### src/rtl/game_pkg.sv
// Shared definitions for the word-scramble game: FSM state encoding,
// datapath widths and default game parameters.
package game_pkg;

    localparam int ADDR_W = 6;
    localparam int WORD_W = 4;
    localparam int MODE_W = 2;

    localparam int ROUNDS_DEF     = 8;
    localparam int LIVES_DEF      = 3;
    localparam int TIME_LIMIT_DEF = 30;

    typedef enum logic [2:0] {
        IDLE     = 3'd0,
        FETCH    = 3'd1,
        ROM_WAIT = 3'd2,
        SCRAMBLE = 3'd3,
        PLAY     = 3'd4,
        JUDGE    = 3'd5,
        NEXT     = 3'd6,
        OVER     = 3'd7
    } state_t;

endpackage

### src/rtl/round_timer.sv
// Per-round countdown: loads the time limit, counts down on each accepted
// second tick, and flags the last remaining second.
module round_timer #(
    parameter int TIME_LIMIT = 30
) (
    input  logic       clk,
    input  logic       rst,
    input  logic       load,
    input  logic       dec,
    output logic [5:0] time_left,
    output logic       expired
);

    always_ff @(posedge clk or posedge rst) begin
        if (rst) begin
            time_left <= '0;
        end else if (load) begin
            time_left <= 6'(TIME_LIMIT);
        end else if (dec && time_left != 6'd0) begin
            time_left <= time_left - 6'd1;
        end
    end

    // One second left: the next accepted tick ends the round.
    assign expired = (time_left == 6'd1);

endmodule

### src/rtl/round_sequencer.sv
// Game-level round controller: picks the word, launches the scrambler,
// times the player's attempt, and keeps score, lives and round count.
module round_sequencer
    import game_pkg::*;
#(
    parameter int ROUNDS     = ROUNDS_DEF,
    parameter int LIVES      = LIVES_DEF,
    parameter int TIME_LIMIT = TIME_LIMIT_DEF
) (
    input  logic              clk,
    input  logic              rst,
    input  logic              start,
    input  logic              submit,
    input  logic              sec_tick,
    input  logic [MODE_W-1:0] mode,
    input  logic [WORD_W-1:0] rng_addr,
    input  logic              isCorrect,
    input  logic              scr_done,
    output logic [ADDR_W-1:0] rom_addr,
    output logic              scr_start,
    output logic              en,
    output logic [3:0]        round,
    output logic [3:0]        score,
    output logic [2:0]        lives,
    output logic [5:0]        time_left,
    output logic              game_over
);

    state_t            state;
    logic [MODE_W-1:0] mode_q;
    logic [WORD_W-1:0] word_q;
    logic [WORD_W-1:0] word_next;
    logic              correct_q;
    logic              timer_load;
    logic              timer_dec;
    logic              expired;

    // Never repeat the previous round's word back-to-back.
    assign word_next = (rng_addr == word_q) ? rng_addr + 4'd1 : rng_addr;

    // scr_start high marks the first SCRAMBLE cycle, where scr_done is ignored.
    assign timer_load = (state == SCRAMBLE) && !scr_start && scr_done;
    assign timer_dec  = (state == PLAY) && sec_tick && !submit;

    assign rom_addr = {mode_q, word_q};

    round_timer #(
        .TIME_LIMIT(TIME_LIMIT)
    ) u_timer (
        .clk      (clk),
        .rst      (rst),
        .load     (timer_load),
        .dec      (timer_dec),
        .time_left(time_left),
        .expired  (expired)
    );

    always_ff @(posedge clk or posedge rst) begin
        if (rst) begin
            state     <= IDLE;
            scr_start <= 1'b0;
            en        <= 1'b0;
            game_over <= 1'b0;
            round     <= 4'd0;
            score     <= 4'd0;
            lives     <= 3'(LIVES);
            mode_q    <= '0;
            word_q    <= '0;
            correct_q <= 1'b0;
        end else begin
            scr_start <= 1'b0;
            case (state)
                IDLE, OVER: begin
                    if (start) begin
                        round     <= 4'd1;
                        score     <= 4'd0;
                        lives     <= 3'(LIVES);
                        mode_q    <= mode;
                        game_over <= 1'b0;
                        state     <= FETCH;
                    end
                end
                FETCH: begin
                    word_q <= word_next;
                    state  <= ROM_WAIT;
                end
                ROM_WAIT: begin
                    scr_start <= 1'b1;
                    state     <= SCRAMBLE;
                end
                SCRAMBLE: begin
                    if (!scr_start && scr_done) begin
                        en    <= 1'b1;
                        state <= PLAY;
                    end
                end
                PLAY: begin
                    // Submit outranks a final tick arriving in the same cycle.
                    if (submit) begin
                        correct_q <= isCorrect;
                        en        <= 1'b0;
                        state     <= JUDGE;
                    end else if (sec_tick && expired) begin
                        correct_q <= 1'b0;
                        en        <= 1'b0;
                        state     <= JUDGE;
                    end
                end
                JUDGE: begin
                    if (correct_q) begin
                        if (score != 4'd15) begin
                            score <= score + 4'd1;
                        end
                    end else if (lives != 3'd0) begin
                        lives <= lives - 3'd1;
                    end
                    state <= NEXT;
                end
                NEXT: begin
                    if (lives == 3'd0 || round == 4'(ROUNDS)) begin
                        game_over <= 1'b1;
                        state     <= OVER;
                    end else begin
                        round <= round + 4'd1;
                        state <= FETCH;
                    end
                end
                default: state <= IDLE;
            endcase
        end
    end

endmodule
### config.mk
export PLATFORM = ihp-sg13g2
export DESIGN_NAME = round_sequencer
export DESIGN_NICKNAME = d
export VERILOG_FILES = /design/src/rtl/game_pkg.sv /design/src/rtl/round_timer.sv /design/src/rtl/round_sequencer.sv
export SDC_FILE = /design/constraint.sdc
export NUM_CORES = 1
export LEC_CHECK = 0
export BUFFER_PORTS_ARGS = -buffer_cell sg13g2_buf_2
export CORE_UTILIZATION = 40
export CTS_CLUSTER_SIZE = 4
export DETAILED_ROUTE_END_ITERATION = 8
export HOLD_SLACK_MARGIN = 0.08
export SLEW_MARGIN = 20
export SYNTH_ARGS = -nofsm -noshare
export SYNTH_HDL_FRONTEND = slang
export SYNTH_SLANG_ARGS = --single-unit
export TNS_END_PERCENT = 5
### constraint.sdc
create_clock -name clk -period 2.4 [get_ports clk]
set_input_delay 0.12 -clock clk [delete_from_list [all_inputs] [get_ports clk]]
set_output_delay 0.12 -clock clk [all_outputs]
set_load 0.01 [all_outputs]
==> impl_metrics.py, run 1 <==
metrics = {
    "pwr": {
        "switching_share": 0.2693,
        "powerDensity_mw_per_mm2": 516.2,
        "clkPwrFrac": 0.146,
        "leakage_nw": 242.9,
        "combPwrFrac": 0.273,
        "ir_worst_vdd_mv": 2.376,
        "seqPwrFrac": 0.581,
        "finalPower_mw": 1.748,
        "internal_power_mw": 1.277,
        "p_switching_mw": 0.4709,
    },
    "finish": {
        "final_core_util": 0.4795,
        "fillCellCount": 436,
        "multi_input_comb_area_mm2": 0.001283,
        "syn2layout_area_growth_pct": 15.75,
        "drive_gt1_frac": 0.2467,
        "final_nets": 240,
        "ff_latch_area_mm2": 0.001470,
        "diodes": 0,
    },
    "clock_tree": {
        "cts_sinks": 30,
        "cts_root_buf": "buf_4",
        "postCtsSetupBuffers": 0,
        "h-tree-depth": 3,
        "cts_buffer_depth": 2,
        "cts.reportedPaths.clkPinSlew_ns": 0.04,
        "numCtsBuffers": 9,
        "tritoncts": "done",
        "clock_latency_ns": 0.22,
    },
    "worst_setup_path": {
        "path_cells": "buf_1, nand2b_2, nor4_2, nand3b_1, xor2_1, nand2_1",
        "critical_path_class": "reg -> reg",
        "end_kind": "flip-flop",
        "cp.arrival_ns": 1.31,
        "critPathMaxStageDelay_ns": 0.23,
        "worstPathRequired_ns": 2.50,
        "cp_num_buf_inv": 1,
        "cp_max_fo": 7,
        "crit_slowest_cell": "nor4_2",
        "crit_path_start_kind": "flip-flop",
        "path_delay_family": "simple AND/OR/NAND/NOR gates",
    },
    "floorplanning": {
        "io_pins": 39,
        "die_y_um": 120.5,
        "tap-cell-count": 0,
        "die_w_um": 120.5,
        "dieArea_mm2": 0.01453,
        "rows": 22,
        "core_area_mm2": 0.007065,
        "start_util": 0.4142,
    },
    "sta": {
        "min_period_ns": 1.212,
        "fin_crit_sh": 0.5048,
        "clock.fmax_mhz": 825.4,
        "tightestPinTransition_ns": 0.3010,
        "drv_fanout": 0,
        "rsz0062_at_grt": "no",
        "fin_setup_tns_ns": 0,
        "maxSlewViolCount": 0,
        "setup_viol": 0,
        "hold_viol": 0,
        "holdWs_ns": 0.09481,
        "slew_headroom": 0.8800,
        "fin_skew_ns": 0.003713,
        "setup_slack_ns": 1.188,
    },
    "yosys": {
        "yosys.area.top_type": "dfrbpq_1",
        "synth_cell_types": 34,
        "synth_comb_area_leader": "simple AND/OR/NAND/NOR gates",
        "synthTopCellsByCount": "dfrbpq_1 (30), nand2_1 (19), a21oi_1 (15)",
        "synthMuxAreaShare": 0.02480,
        "ys_warn_count": 1,
        "synth-seq-area-share": 0.5022,
        "syn_area_per_cell_um2": 17.02,
        "synth.most_common_cell": "dfrbpq_1",
        "synthFlopType": "dfrbpq_1",
        "synth-seq-cells": 30,
        "yosys.area_share.simple": 0.2709,
        "synth_compound_area_frac": 0.1029,
        "syn_inst": 172,
        "syn_area_mm2": 0.002927,
        "synth_area_leaders": "dfrbpq_1 (50%), nand2_1 (4.7%), a21oi_1 (4.6%), nand3_1 (3.7%), nor2_1 (3.5%)",
        "synth_xor_area_frac": 0.03968,
        "synthesis.nets": 185,
        "synth_top_area_share": 0.5022,
    },
    "place": {
        "pre_cts_ws_ns": 1.191,
        "dp_hpwl_mm": 3.864,
        "gp_congestion": 0.4994,
        "port_buffers": 38,
    },
    "drt": {
        "post_drt_wl_per_cell_um": 21.26,
        "drt_wl_total_mm": 4.825,
        "via_per_inst": 5.740,
        "remaining_drc_errors": 0,
        "vias": 1303,
        "drt_iter0_drc": 59,
        "drtAntennaViolNets": 0,
        "dr.pass1.iters": 4,
    },
    "flow_run": {
        "cap_violations": 0,
    },
    "grt": {
        "grt_first_pass_wirelength_mm": 7.682,
        "antenna_found_initial": 0,
        "grt_usage": 0.04930,
        "grt_max_degree": 9,
        "grt_pass1_vias": 1277,
        "grt_overflow_total": 0,
    },
    "worst_hold_path": {
        "hold_path.class": "in -> reg",
    },
    "status": {
        "run_status": "finished, final reports clean",
    },
}
[power groups by stage]
stage / clock network (mW) / logic, mW / registers (mW)
floorplan: 0 / 0.349 / 1.02
CTS: 0.263 / 0.485 / 1.02
global route: 0.283 / 0.534 / 1.04
finish: 0.255 / 0.478 / 1.02
global placement: 0 / 0.481 / 1.02
detailed placement: 0 / 0.484 / 1.02
[path summary, 6_finish.rpt]
path | endpoint | from | cells past startpoint | slack, ns
hold reg to reg | game_over | game_over | 2 | 0.29
max in group asynchronous | state[0] | rst | 4 | 1.74
min in group asynchronous | u_timer.time_left[2] | rst | 2 | 0.15
hold / removal | mode_q[1] | mode[1] | 2 | 0.09
setup reg to reg | u_timer.time_left[2] | state[1] | 6 | 1.19
setup / recovery | u_timer.time_left[2] | state[1] | 6 | 1.19
[sequential cells by signal (all words and copies together) (netlist names)]
signal,cells
mode_q,2
game_over,1
scr_start,1
score,4
round,4
u_timer.time_left,6
en,1
word_q,4
correct_q,1
state,3
lives,3
[routing by layer]
| layer | vias up | wire, µm | GRT usage |
|---|---|---|---|
| Metal2 | 575 | 2526 | 0.1237 |
| Metal5 | - | 0 | 0 |
| Metal4 | 0 | 38 | 0 |
| Metal1 | 724 | - | - |
| Metal3 | 4 | 2261 | 0.07870 |
[cells in the final DEF (no fill, tap or decap), types with 2 or more instances in the layout]
cell type / count
a21o_1: 3
a21oi_1: 15
a22oi_1: 2
and3_1: 5
and4_1: 2
buf_1: 9
buf_2: 38
buf_4: 9
dfrbpq_1: 30
inv_1: 13
mux2_1: 4
nand2_1: 19
nand2b_1: 6
nand3_1: 12
nand3b_1: 2
nand4_1: 2
nor2_1: 14
nor2b_1: 2
nor3_1: 8
nor4_2: 2
o21ai_1: 10
xnor2_1: 2
xor2_1: 6
[repair_timing]
item / 4_1_cts / 5_1_grt
gates resized for setup: 0 / 0
endpoints found under the hold margin: 0 / 1
hold buffers: 0 / 1
[final cells by class]
type / instances / area share
clock inverters: 2 / 0.003214
flip-flops and latches: 30 / 0.4339
repair buffers: 48 / 0.1259
multi-input cells: 126 / 0.3787
clock buffers: 9 / 0.03856
inverters: 12 / 0.01982
[logic make-up after synthesis]
| group | count (synthesis) |
|---|---|
| buffers and inverters | 16 |
| and+or+nand+nor | 83 |
| AOI/OAI and AO/OA | 31 |
| xor gates and xnor gates | 8 |
| muxes | 4 |
| DFF | 30 |
[through the flow]
step / area (µm²) / cells
floorplan: 2927 / 172
global placement: 3230 / 215
detailed placement: 3230 / 215
CTS: 3371 / 226
global route: 3387 / 227
finish: 3387 / 227
No activity file was read; power rests on OpenSTA's default activity.
==> run 2: changes to the inputs <==
Settings changed: ABC_AREA set to 1.
Clock period 2.4 ns to 1 ns, I/O delays scaled along.
==> impl_metrics.py, run 2 <==
metrics = {
    "grt": {
        "use_metal2": 0.1368,
        "metal4_usage": 0,
        "grt_first_pass_wirelength_mm": 8.683,
        "grt_pass1_vias": 1521,
        "grt_overflow_total": 0,
        "grt-busiest-layer": "Metal2",
        "antenna_found_initial": 0,
        "grt_max_degree": 9,
        "grt_usage": 0.05588,
        "global_route.usage.metal3": 0.09190,
    },
    "yosys": {
        "synth_xor_area_frac": 0.02546,
        "synth_comb_area_leader": "simple AND/OR/NAND/NOR gates",
        "synth_top_area_share": 0.5156,
        "synth_cell_types": 24,
        "yosys.area.top_type": "dfrbpq_1",
        "ys_warn_count": 1,
        "syn_area_mm2": 0.002850,
        "synthTopCellsByCount": "dfrbpq_1 (30), inv_1 (27), nand2_1 (25)",
        "synth.most_common_cell": "dfrbpq_1",
        "synth_compound_area_frac": 0.09038,
        "synth_area_leaders": "dfrbpq_1 (52%), nand2_1 (6.4%), nor2_1 (5.3%), inv_1 (5.2%), a21oi_1 (4.5%)",
        "synthMuxAreaShare": 0.01910,
        "synthFlopType": "dfrbpq_1",
        "syn_inst": 188,
        "synth-seq-cells": 30,
        "synthesis.nets": 201,
        "syn_area_per_cell_um2": 15.16,
        "synth-seq-area-share": 0.5156,
        "yosys.area_share.simple": 0.2864,
    },
    "worst_setup_path": {
        "cp_max_fo": 4,
        "cp.arrival_ns": 1.19,
        "critical_path_class": "reg -> reg",
        "ff2ff_path_depth": 9,
        "r2r-start": "state[2]",
        "cp_common_cell": "nor2_2",
        "rrSetupSlack_ns": -0.08,
        "worstPathRequired_ns": 1.11,
        "crit_path_start_kind": "flip-flop",
        "critPathMaxStageDelay_ns": 0.21,
        "cp_num_buf_inv": 3,
        "path_cells": "inv_4, nor2_2, inv_2, nor2_2, nand3_1, nand2b_2, buf_1, o21ai_1, or2_1",
        "timing.rr.end": "u_timer.time_left[3]",
        "end_kind": "flip-flop",
        "path_delay_family": "simple AND/OR/NAND/NOR gates",
        "crit_slowest_cell": "dfrbpq_2",
    },
    "place": {
        "place_area_mm2": 0.003420,
        "gp_congestion": 0.4581,
        "dp_hpwl_mm": 4.196,
        "pre_cts_ws_ns": -0.1020,
        "port_buffers": 38,
        "placed_cells": 254,
    },
    "sta": {
        "min_period_ns": 1.082,
        "hold_viol": 0,
        "setup_slack_ns": -0.08192,
        "tightestPinTransition_ns": 0.2359,
        "drv_fanout": 0,
        "setup_viol": 10,
        "rsz0062_at_grt": "yes",
        "clock.fmax_mhz": 924.3,
        "maxSlewViolCount": 0,
        "slew_headroom": 0.9059,
        "fin_skew_ns": 0.003701,
        "fin_crit_sh": 1.082,
    },
    "clock_tree": {
        "clock_latency_ns": 0.22,
        "numCtsBuffers": 9,
        "tritoncts": "done",
        "cts_sinks": 30,
        "cts.reportedPaths.clkPinSlew_ns": 0.04,
        "cts_buffer_depth": 2,
        "cts_root_buf": "buf_4",
        "h-tree-depth": 3,
    },
    "pwr": {
        "powerDensity_mw_per_mm2": 1317,
        "switching_share": 0.2958,
        "clkPwrFrac": 0.125,
        "finalPower_mw": 4.987,
        "seqPwrFrac": 0.511,
        "combPwrFrac": 0.364,
        "leakage_nw": 198.2,
        "p_switching_mw": 1.475,
        "internal_power_mw": 3.511,
        "ir_worst_vdd_mv": 9.096,
    },
    "drt": {
        "drt_iter0_drc": 44,
        "via_per_inst": 5.096,
        "post_drt_wl_per_cell_um": 19.12,
        "vias": 1437,
        "remaining_drc_errors": 0,
        "drt_wl_total_mm": 5.392,
        "dr.pass1.iters": 4,
        "drtAntennaViolNets": 0,
    },
    "finish": {
        "final_cells": 282,
        "final_common_cell": "buf_2",
        "fillCellCount": 391,
        "drive_gt1_frac": 0.2872,
        "final_nets": 295,
        "multi_input_comb_area_mm2": 0.001225,
        "syn2layout_area_growth_pct": 32.85,
        "design_area_mm2": 0.003787,
        "ff_latch_area_mm2": 0.001473,
        "final_core_util": 0.5679,
        "top_register": "u_timer.time_left",
        "largest_register_ffs": 6,
        "diodes": 0,
        "final_cell_mix": "buf_2 (44), buf_1 (31), dfrbpq_1 (28), inv_1 (26), nand2_1 (25)",
    },
    "floorplanning": {
        "rows": 21,
        "die_y_um": 119.4,
        "die_w_um": 119.4,
        "start_util": 0.4275,
        "tap-cell-count": 0,
        "io_pins": 39,
        "dieArea_mm2": 0.01426,
        "core_area_mm2": 0.006668,
    },
    "worst_hold_path": {
        "hp-start": "rng_addr[3]",
        "hold_path_end": "word_q[3]",
        "hold_path.class": "in -> reg",
        "hold_depth": 5,
    },
    "status": {
        "run_status": "finished, violations left",
        "violations": "setup timing",
    },
    "flow_run": {
        "cap_violations": 0,
    },
}
## run 2: worst max-delay path by stage
stage,start,end,cells after the start
floorplan,state[2],u_timer.time_left[4],10
global placement,state[2],u_timer.time_left[4],10
detailed placement,state[2],u_timer.time_left[4],10
CTS,state[2],u_timer.time_left[4],10
global route,state[2],u_timer.time_left[4],10
finish,state[2],u_timer.time_left[3],9
## run 2: cells by family after synthesis
group,Yosys count
xor+xnor,5
mux,3
simple gates,92
buf+inv,31
flops,30
compound gates,27
## run 2: layer usage
metal	vias up	routed length [µm]
Metal5	-	0
Metal4	0	54
Metal3	10	2355
Metal2	608	2983
Metal1	819	-
## run 2: power groups by stage
stage,Combinational [mW],Sequential [mW],Clock [mW]
after global routing,2.04,2.60,0.692
after global placement,1.69,2.56,0
final,1.82,2.55,0.621
after floorplan,0.911,2.63,0
after detailed placement,1.70,2.56,0
after CTS,1.76,2.55,0.644
## run 2: layout make-up
type | count | area share
clock inverter | 2 | 0.002875
inverter | 31 | 0.04887
clock buffer | 9 | 0.03450
timing repair buffer | 83 | 0.2012
sequential | 30 | 0.3891
multi-input combinational | 127 | 0.3234
## run 2: worst reg2reg max path, delay by kind of cell, from the launching register on
kind                   cells  stage delay [ns]
DFF                        1             0.21
buffers and inverters      3             0.17
AOI/OAI and AO/OA          1             0.09
and+or+nand+nor            5             0.49
## run 2: what timing repair did
action	CTS	global route
pin swaps	1	11
hold endpoints to repair	6	0
endpoints found under the setup margin	11	26
resized for setup	3	11
setup buffers	3	7
hold buffers	7	0
## run 2: through the flow
step / setup TNS, ns / hold WS (ns)
after global placement: -0.1315 / 0.2417
after detailed placement: -0.4036 / 0.2425
after CTS: -0.1703 / 0.08614
final: -0.4629 / 0.09598
after floorplan: 0 / 0.1551
after global routing: -2.105 / 0.08847
